[config.mk]
export PLATFORM = ihp-sg13g2
export DESIGN_NAME = imm_gen_pipe
export DESIGN_NICKNAME = d
export VERILOG_FILES = /design/src/rtl/npower_imm_pkg.sv /design/src/rtl/imm_skid_buf.sv /design/src/rtl/imm_gen_pipe.sv
export SDC_FILE = /design/constraint.sdc
export NUM_CORES = 1
export LEC_CHECK = 0
export BUFFER_PORTS_ARGS = -buffer_cell sg13g2_buf_2
export CAP_MARGIN = 5
export CORE_ASPECT_RATIO = 1.2
export CORE_UTILIZATION = 40
export CTS_BUF_LIST = sg13g2_buf_8 sg13g2_buf_16
export CTS_CLUSTER_DIAMETER = 60
export DETAILED_ROUTE_END_ITERATION = 10
export PLACE_DENSITY = 0.66
export SKIP_CTS_REPAIR_TIMING = 1
export SLEW_MARGIN = 5
export SYNTH_ARGS = -nofsm -noshare
export SYNTH_HDL_FRONTEND = slang
export SYNTH_SLANG_ARGS = --single-unit
[constraint.sdc]
create_clock -name clk -period 0.9 [get_ports clk]
set_input_delay 0.18 -clock clk [delete_from_list [all_inputs] [get_ports clk]]
set_output_delay 0.18 -clock clk [all_outputs]
set_load 0.05 [all_outputs]
[src/rtl/npower_imm_pkg.sv]
// npower_imm_pkg: nPower immediate opcode map, form tags and the immediate decode function
package npower_imm_pkg;
  localparam int MAX_XLEN = 64;
  localparam logic [5:0] OPC_D_1F = 6'b011111;
  localparam logic [5:0] OPC_D_0E = 6'b001110;
  localparam logic [5:0] OPC_D_1C = 6'b011100;
  localparam logic [5:0] OPC_D_18 = 6'b011000;
  localparam logic [5:0] OPC_DS_3A = 6'b111010;
  localparam logic [5:0] OPC_DS_3E = 6'b111110;
  localparam logic [5:0] OPC_DS_13 = 6'b010011;
  localparam logic [5:0] OPC_DSH_0F = 6'b001111;
  localparam logic [5:0] OPC_DZ_19 = 6'b011001;
  typedef enum logic [2:0] {FORM_NONE, FORM_D, FORM_DS, FORM_DSH, FORM_DZ} imm_form_e;
  typedef struct packed {
    imm_form_e form;
    logic illegal;
    logic [MAX_XLEN-1:0] imm;
  } imm_dec_t;
  function automatic imm_dec_t imm_decode(input logic [31:0] instr, input logic en_sh, input logic en_z);
    imm_dec_t d;
    d = '{form: FORM_NONE, illegal: 1'b1, imm: '0};
    case (instr[5:0])
      OPC_D_1F, OPC_D_0E, OPC_D_1C, OPC_D_18:
        d = '{form: FORM_D, illegal: 1'b0, imm: {{48{instr[31]}}, instr[31:16]}};
      OPC_DS_3A, OPC_DS_3E, OPC_DS_13:
        d = '{form: FORM_DS, illegal: 1'b0, imm: {{48{instr[31]}}, instr[31:18], 2'b00}};
      OPC_DSH_0F:
        if (en_sh) d = '{form: FORM_DSH, illegal: 1'b0, imm: {{32{instr[31]}}, instr[31:16], 16'h0000}};
      OPC_DZ_19:
        if (en_z) d = '{form: FORM_DZ, illegal: 1'b0, imm: {48'h0, instr[31:16]}};
      default: ;
    endcase
    return d;
  endfunction
endpackage

[src/rtl/imm_skid_buf.sv]
// imm_skid_buf: 2-entry valid/ready register slice (main + skid); ports clk, rst_n, in_valid/in_ready/in_data, out_valid/out_ready/out_data
module imm_skid_buf #(
  parameter int W = 8
) (
  input  logic         clk,
  input  logic         rst_n,
  input  logic         in_valid,
  output logic         in_ready,
  input  logic [W-1:0] in_data,
  output logic         out_valid,
  input  logic         out_ready,
  output logic [W-1:0] out_data
);
  logic         skid_valid;
  logic [W-1:0] skid_data;
  logic         acc_in;
  logic         pop;
  logic         skid_nxt;
  assign acc_in   = in_valid & in_ready;
  assign pop      = !out_valid | out_ready;
  assign skid_nxt = pop ? 1'b0 : (skid_valid | acc_in);
  always_ff @(posedge clk or negedge rst_n) begin
    if (!rst_n) begin
      out_valid  <= 1'b0;
      out_data   <= '0;
      skid_valid <= 1'b0;
      skid_data  <= '0;
      in_ready   <= 1'b0;
    end else begin
      in_ready   <= !skid_nxt;
      skid_valid <= skid_nxt;
      if (pop) begin
        out_valid <= skid_valid | acc_in;
        if (skid_valid) out_data <= skid_data;
        else if (acc_in) out_data <= in_data;
      end else if (acc_in) begin
        skid_data <= in_data;
      end
    end
  end
endmodule

[src/rtl/imm_gen_pipe.sv]
// imm_gen_pipe: registered nPower immediate generator; in_valid/in_ready/in_instr in, out_valid/out_ready/out_imm/out_form/out_illegal out
module imm_gen_pipe
  import npower_imm_pkg::*;
#(
  parameter int XLEN       = 64,
  parameter bit EN_SHIFTED = 1'b1,
  parameter bit EN_ZEXT    = 1'b1
) (
  input  logic            clk,
  input  logic            rst_n,
  input  logic            in_valid,
  output logic            in_ready,
  input  logic [31:0]     in_instr,
  output logic            out_valid,
  input  logic            out_ready,
  output logic [XLEN-1:0] out_imm,
  output imm_form_e       out_form,
  output logic            out_illegal
);
  imm_dec_t        dec;
  logic [XLEN+3:0] q;
  assign dec = imm_decode(in_instr, EN_SHIFTED, EN_ZEXT);
  imm_skid_buf #(.W(XLEN + 4)) u_skid (
    .clk      (clk),
    .rst_n    (rst_n),
    .in_valid (in_valid),
    .in_ready (in_ready),
    .in_data  ({dec.form, dec.illegal, dec.imm[XLEN-1:0]}),
    .out_valid(out_valid),
    .out_ready(out_ready),
    .out_data (q)
  );
  assign out_imm     = q[XLEN-1:0];
  assign out_illegal = q[XLEN];
  assign out_form    = imm_form_e'(q[XLEN+3:XLEN+1]);
endmodule

==> results of run 1 <==
[power by group through the flow]
stage | sequential [W] | combinational (W) | clock (W)
2_1_floorplan | 0.00587 | 0.00100 | 0
3_3_place_gp | 0.00541 | 0.00222 | 0
3_5_place_dp | 0.00543 | 0.00225 | 0
4_1_cts | 0.00539 | 0.00226 | 0.00395
5_1_grt | 0.00543 | 0.00333 | 0.00413
6_report | 0.00540 | 0.00316 | 0.00391
[path summary, 6_finish.rpt]
kind | startpoint | end | slack (ns) | cells after the start
max reg2reg | u_skid.in_ready | u_skid.out_data[29] | -0.14 | 7
min in group asynchronous | rst_n | u_skid.skid_data[18] | 0.13 | 1
max | u_skid.out_data[63] | out_imm[63] | -0.14 | 4
min reg2reg | u_skid.skid_data[63] | u_skid.skid_data[63] | 0.29 | 2
min | in_instr[22] | u_skid.skid_data[6] | 0.07 | 3
max in group asynchronous | rst_n | u_skid.skid_data[4] | 0.45 | 3
[area by class of cell]
class,instances,area [sq um],share of cell area (%)
clock buffer,17,749,6.66
inverter,24,132,1.18
clock inverter,15,81.6,0.725
timing repair buffer,224,3900,34.7
multi-input combinational,260,2710,24.1
sequential,75,3680,32.7
[flip-flops by register name, summed over array words and instances (netlist names)]
register and flops:
u_skid.out_data 36, u_skid.out_valid 1, u_skid.skid_valid 1, u_skid.in_ready 1
u_skid.skid_data 36
[worst max-delay path, delay by kind of cell, from the launching register on]
| family | cells | cell delay (ns) |
|---|---|---|
| flip-flops | 1 | 0.21 |
| buffers and inverters | 4 | 0.37 |
[logic make-up (layout without fill, tap and decap cells)]
| kind of cell | after synthesis | in the layout | synth area share (%) |
|---|---|---|---|
| XOR/XNOR | 1 | 1 | 0.207 |
| buffers and inverters | 87 | 280 | 11.0 |
| multiplexers | 6 | 6 | 1.56 |
| AND/OR/NAND/NOR | 125 | 125 | 17.0 |
| flip-flops | 75 | 75 | 52.5 |
| AO/OA/AOI/OAI | 128 | 128 | 17.8 |
[layout by cell type, fill, tap and decap left out, types with 17 or more instances in the layout]
cell and n:
o21ai_1 39, a21oi_1 52, a21oi_2 17, inv_1 38, buf_16 51, dfrbpq_1 72, nand2_2 24, buf_8 45
buf_2 80, buf_1 54, nand2_1 28
[per-layer routing]
layer   share of wire (%)  track usage, %
Metal5                  0               0
Metal4                3.6           0.165
Metal3                 36            11.1
Metal2                 60            21.9
[through the flow]
step | util [%] | setup WS (ns)
6_report | 67.1 | -0.145
5_1_grt | 67.1 | -0.252
3_5_place_dp | 50.5 | -0.348
3_3_place_gp | 50.5 | -0.324
2_1_floorplan | - | -0.106
4_1_cts | 55.4 | -0.259
==> results_dict.tcl, run 1 <==
set metrics [dict create \
    htree_levels 4 \
    switching_share_pct 24.4 \
    num_vias 3661 \
    clockBufferDepth 2 \
    start_kind "register" \
    grt_remaining_overflow 0 \
    rsz0062_at_grt "true" \
    ir_worst_vdd_uv 13100 \
    ys.flop_type "dfrbpq_1" \
    syn_nets 458 \
    fin_crit_sh_pct 116 \
    wl_metal4_um 652 \
    grt_pass1_vias 3626 \
    wl_metal2_um 10800 \
    yosys.cell_count.top_type "dfrbpq_1" \
    die_h_um 180 \
    antenna_left 0 \
    slew_headroom_pct 91.6 \
    drive_gt1_share_pct 39.3 \
    metal3_length_um 6570 \
    finalWorstSetupSlack_ns -0.145 \
    drc 0 \
    status "finished, violations left" \
    cp.arrival_ns 0.86 \
    syn_area_sq_mm 0.00700 \
    synthTopCellsByArea "dfrbpq_1, a21oi_1, nand2_1, o21ai_1, buf_1" \
    cp_slowest_stage_delay_ns 0.21 \
    die_x_um 156 \
    track_usage_pct 7.94 \
    max_slew.worst_pin.slew_ns 0.211 \
    synth_common_cells "dfrbpq_1, a21oi_1, nand2_1" \
    place_hpwl_um 12500 \
    drt_pass1_iterations 4 \
    yosysSeqAreaShare_pct 52.5 \
    rows 37 \
    power_switching_w 0.00304 \
    ys_warn_count 1 \
    ys_ff_latch 75 \
    cts_tree "built" \
    cp_cell_sequence "buf_8 > buf_16 > buf_16 > buf_8" \
    critical_path_class "register to primary output" \
    wl_um 18100 \
    grt_max_degree 17 \
    p_per_area_mw_per_mm2 1110 \
    violations "max-fanout violations, negative setup slack" \
    cap_viol_max_count 0 \
    port_buffers 95 \
    nFillCells 744 \
    total_power_w 0.0125 \
    clock-sinks 75 \
    clock-skew-final_ns 0.0111 \
    ys_types 29 \
    drv_fanout 1 \
    finalNetCount 638 \
    numCtsBuffers 17 \
    pwr-share-seq_pct 43.3 \
    worstPathRequired_ns 0.72 \
    hold_class "input pin to register" \
    syn_to_final_growth_pct 60.9 \
    fmax_mhz 957 \
    worst-path-max-fanout 8 \
    clk_latency_ns 0.30 \
    grt_pass1_wl_um 24600 \
    slew_viol_final 0 \
    dr.first_iter.drc_count 308 \
    syn_inst 422 \
    hold_violations 0 \
    netlist.area_leader.share_pct 52.5 \
    clk_pin_slew_ns 0.03 \
    coreArea_sq_mm 0.0168 \
    cp_slowest_cell "dfrbpq_2" \
    tap_cells 0 \
    root_buffer "buf_8" \
    io_pins 106 \
    avgSynthCellArea_sq_um 16.6 \
    start_util_pct 41.7 \
    power_frac_comb_pct 25.3 \
    leakage_nw 488 \
    yosysTopAreaCell "dfrbpq_1" \
    hold_ws_ns 0.0728 \
    dp_cells 569 \
    instances_no_fill 615 \
    wl_per_cell_um 29.4 \
    tns_ns -7.88 \
    dieArea_sq_mm 0.0280 \
    end_kind "primary output" \
    placed_area_sq_mm 0.00847 \
    final_area_sq_mm 0.0113 \
    clkPwrFrac_pct 31.4 \
    fin_crit_ns 1.04 \
    place_congestion 0.522 \
    p_int_w 0.00943 \
    antenna_found_initial 0 \
    setup_viol 103 \
    vias_per_cell 5.95 \
    antenna_cells 0 \
]
Note: power is estimated with default switching activity, not from simulation.
==> run 2, diff against run 1 <==
--- a/config.mk
+++ b/config.mk
@@ -9,7 +9,7 @@
 export CAP_MARGIN = 5
 export CORE_ASPECT_RATIO = 1.2
 export CORE_UTILIZATION = 40
-export CTS_BUF_LIST = sg13g2_buf_8 sg13g2_buf_16
+export CTS_BUF_LIST = sg13g2_buf_2
 export CTS_CLUSTER_DIAMETER = 60
 export DETAILED_ROUTE_END_ITERATION = 10
 export PLACE_DENSITY = 0.66
==> results_dict.tcl, run 2 (synthesis results as in run 1) <==
set metrics [dict create \
    dr.first_iter.drc_count 223 \
    htree_levels 4 \
    crit_family "buffers and inverters" \
    wl_metal4_um 731 \
    rsz0062_at_grt "true" \
    slew_viol_final 0 \
    reg.largest.list "u_skid.out_data: 36 flops, u_skid.skid_data: 36 flops" \
    status "finished, violations left" \
    timing.rr.end "u_skid.out_data[14]" \
    root_buffer "buf_2" \
    clock-sinks 75 \
    fin_crit_ns 1.02 \
    reg2reg_slack_ns -0.09 \
    hold_class "input pin to register" \
    violations "max-fanout violations, negative setup slack" \
    grt_pass1_vias 3620 \
    antenna_found_initial 0 \
    final_cell_mix "buf_8, buf_2, buf_1" \
    start_kind "register" \
    grt_pass1_wl_um 24400 \
    tap_cells 0 \
    die_x_um 156 \
    die_h_um 180 \
    coreArea_sq_mm 0.0168 \
    path_common_cell "buf_8" \
    tns_ns -6.51 \
    place_hpwl_um 12500 \
    crit_buf_inv 3 \
    syn_to_final_growth_pct 58.1 \
    cap_viol_max_count 0 \
    rows 37 \
    crit_start "u_skid.out_data[63]" \
    cp_slowest_cell "dfrbpq_2" \
    regToRegStartpoint "u_skid.out_valid" \
    finalNetCount 663 \
    antenna_cells 0 \
    hold_violations 0 \
    worst-path-max-fanout 4 \
    grt_max_degree 17 \
    cp.arrival_ns 0.84 \
    finalWorstSetupSlack_ns -0.121 \
    metal3_length_um 6500 \
    start_util_pct 41.7 \
    clock-skew-final_ns 0.0185 \
    io_pins 106 \
    fmax_mhz 979 \
    cp_slowest_stage_delay_ns 0.23 \
    numCtsBuffers 17 \
    leakage_nw 486 \
    drv_fanout 1 \
    max_slew.worst_pin.slew_ns 0.360 \
    wl_per_cell_um 27.6 \
    clk_latency_ns 0.35 \
    wl_metal2_um 10400 \
    end_kind "primary output" \
    port_buffers 95 \
    worstPathRequired_ns 0.72 \
    cts_tree "built" \
    track_usage_pct 7.84 \
    fin_crit_sh_pct 113 \
    path_depth 3 \
    final_area_sq_mm 0.0111 \
    drc 0 \
    clockBufferDepth 2 \
    cp_cell_sequence "buf_2 > buf_8 > buf_8" \
    num_vias 3790 \
    dieArea_sq_mm 0.0280 \
    drt_pass1_iterations 5 \
    critical_path_class "register to primary output" \
    clk_pin_slew_ns 0.08 \
    vias_per_cell 5.92 \
    top_layer_used "Metal5" \
    grt_remaining_overflow 0 \
    placed_area_sq_mm 0.00847 \
    antenna_left 0 \
    hold_ws_ns 0.0514 \
    worst_r2r_path_depth 7 \
    drive_gt1_share_pct 48.8 \
    crit_end "out_imm[55]" \
    setup_viol 96 \
    slew_headroom_pct 85.6 \
    place_congestion 0.522 \
    wl_um 17700 \
    ir_worst_vdd_uv 23500 \
    mostFrequentLayoutCell "buf_8" \
    p_per_area_mw_per_mm2 929 \
]
-- run 2: where the power goes --
group	total, W	internal [W]	switching (W)
logic	0.00341	0.00171	0.00170
registers	0.00546	0.00523	0.000226
clock network	0.00142	0.000594	0.000821
total	0.0103	0.00753	0.00275
-- run 2: worst min-delay path by stage --
stage                          from              endpoint  slack [ns]  cells past startpoint
2_1_floorplan  u_skid.skid_data[10]  u_skid.skid_data[10]        0.26                      2
3_3_place_gp    u_skid.skid_data[5]   u_skid.skid_data[5]        0.27                      2
3_5_place_dp    u_skid.skid_data[3]   u_skid.skid_data[3]        0.28                      2
5_1_grt                in_instr[23]   u_skid.skid_data[7]        0.02                      3
6_report               in_instr[17]   u_skid.skid_data[1]        0.05                      3
4_1_cts                in_instr[16]   u_skid.skid_data[0]       0.006                      3
-- run 2: cell type report --
type	instances	area, sq um
Fill cell	781	5720
Clock inverter	5	27.2
Timing Repair Buffer	249	4040
Clock buffer	27	245
Sequential cell	75	3740
Inverter	24	132
Multi-Input combinational cell	260	2880
-- run 2: per-layer routing --
layer	up-vias	track usage (%)
Metal1	1896	-
Metal2	1779	21.5
Metal3	113	11.0
Metal4	2	0.165
Metal5	-	0
-- run 2: tightest hold or removal path, stage by stage --
cell and delay, ns:
buf_2 0.08, nand3_1 0.04, o21ai_1 0.04
-- run 2: metrics by stage --
| step | power (W) | util [%] | setup slack [ns] | cells |
|---|---|---|---|---|
| 2_1_floorplan | 0.00687 | - | -0.106 | 422 |
| 3_3_place_gp | 0.00763 | 50.5 | -0.324 | 569 |
| 3_5_place_dp | 0.00768 | 50.5 | -0.348 | 569 |
| 4_1_cts | 0.00904 | 52.1 | -0.340 | 601 |
| 5_1_grt | 0.0107 | 65.9 | -0.202 | 640 |
| 6_report | 0.0103 | 65.9 | -0.121 | 640 |
==> run 3, diff against run 2 <==
--- a/config.mk
+++ b/config.mk
@@ -13,6 +13,7 @@
 export CTS_CLUSTER_DIAMETER = 60
 export DETAILED_ROUTE_END_ITERATION = 10
 export PLACE_DENSITY = 0.66
+export SETUP_SLACK_MARGIN = 0.05
 export SKIP_CTS_REPAIR_TIMING = 1
 export SLEW_MARGIN = 5
 export SYNTH_ARGS = -nofsm -noshare
==> results_dict.tcl, run 3 (synthesis results as in run 1) <==
set metrics [dict create \
    port_buffers 95 \
    wl_um 17600 \
    antenna_found_initial 0 \
    grt_pass1_vias 3579 \
    wl_metal2_um 10200 \
    track_usage_pct 7.64 \
    wl_metal4_um 669 \
    regArea_sq_mm 0.00374 \
    ir_worst_vdd_uv 12100 \
    total_power_w 0.0103 \
    crit_end "out_imm[38]" \
    status "finished, violations left" \
    num_vias 3816 \
    wl_per_cell_um 27.2 \
    grt_max_degree 17 \
    htree_levels 4 \
    worst-path-max-fanout 5 \
    dp_cells 561 \
    worstPathRequired_ns 0.72 \
    slew_headroom_pct 90.4 \
    nFillCells 781 \
    grt_pass1_wl_um 24000 \
    mostFrequentLayoutCell "buf_8" \
    metal3_length_um 6660 \
    tap_cells 0 \
    clockBufferDepth 2 \
    cp.arrival_ns 0.84 \
    start_util_pct 41.7 \
    clk_latency_ns 0.33 \
    tns_ns -7.01 \
    max_slew.worst_pin.slew_ns 0.241 \
    finalNetCount 669 \
    dp_slack_ns -0.262 \
    drive_gt1_share_pct 46.7 \
    place_congestion 0.500 \
    antenna_cells 0 \
    regToRegStartpoint "u_skid.out_valid" \
    drv_fanout 1 \
    drc 0 \
    timing.rr.end "u_skid.skid_data[24]" \
    numCtsBuffers 17 \
    final_cell_mix "buf_8, buf_1, buf_2" \
    dieArea_sq_mm 0.0280 \
    die_h_um 180 \
    dr.first_iter.drc_count 295 \
    critical_path_class "register to primary output" \
    fmax_mhz 983 \
    leakage_nw 490 \
    start_kind "register" \
    die_x_um 156 \
    clk_pin_slew_ns 0.07 \
    cap_viol_max_count 0 \
    violations "max-fanout violations, negative setup slack" \
    hold_ws_ns 0.0625 \
    fin_crit_ns 1.02 \
    cts_tree "built" \
    slew_viol_final 0 \
    vias_per_cell 5.91 \
    end_kind "primary output" \
    worst_r2r_path_depth 6 \
    antenna_left 0 \
    setup_viol 104 \
    rows 37 \
    clock-sinks 75 \
    io_pins 106 \
    fin_crit_sh_pct 113 \
    reg2reg_slack_ns -0.09 \
    coreArea_sq_mm 0.0168 \
    reg.largest.list "u_skid.out_data: 36 flops, u_skid.skid_data: 36 flops" \
    hold_violations 0 \
    hold_class "input pin to register" \
    clock-skew-final_ns 0.0145 \
    drt_pass1_iterations 4 \
    multi_input_area_sq_mm 0.00285 \
    grt_remaining_overflow 0 \
    p_per_area_mw_per_mm2 941 \
    finalWorstSetupSlack_ns -0.117 \
    crit_start "u_skid.out_data[63]" \
    syn_to_final_growth_pct 56.0 \
    instances_no_fill 646 \
    rsz0062_at_grt "true" \
    root_buffer "buf_2" \
    place_hpwl_um 12400 \
]
-- run 3: worst min-delay path by stage --
stage	from	endpoint	depth (start not counted)
2_1_floorplan	u_skid.skid_data[10]	u_skid.skid_data[10]	2
3_3_place_gp	u_skid.skid_data[7]	u_skid.skid_data[7]	2
3_5_place_dp	u_skid.skid_data[4]	u_skid.skid_data[4]	2
4_1_cts	in_instr[20]	u_skid.skid_data[4]	3
5_1_grt	in_instr[30]	u_skid.skid_data[14]	3
6_report	in_instr[17]	u_skid.skid_data[1]	3
-- run 3: where the power goes --
group / switching [W] / total [W] / internal, W
logic: 0.00174 / 0.00343 / 0.00168
registers: 0.000204 / 0.00544 / 0.00524
clock network: 0.000807 / 0.00140 / 0.000594
-- run 3: per-stage QoR --
step / util [%] / cell area [sq um]
detailed placement: 49.7 / 8350
global placement: 49.7 / 8340
finish: 65.0 / 10900
floorplan: - / 7130
global route: 65.0 / 10900
CTS: 51.4 / 8620
-- run 3: layer usage --
metal	track usage [%]	up-vias	part of all wire (%)
Metal5	0	-	0.17
Metal4	0.264	4	3.8
Metal3	10.8	115	38
Metal2	20.8	1788	58
Metal1	-	1909	-
-- run 3: layout make-up --
| cell class | instances | area share (%) |
|---|---|---|
| sequential | 75 | 34.3 |
| timing repair buffer | 255 | 35.9 |
| inverter | 24 | 1.21 |
| clock inverter | 5 | 0.249 |
| clock buffer | 27 | 2.24 |
| multi-input combinational | 260 | 26.1 |
-- run 3: critical path, cell delays in order (launching register included) --
cell and delay [ns]:
dfrbpq_2 0.24, buf_1 0.12, buf_4 0.15
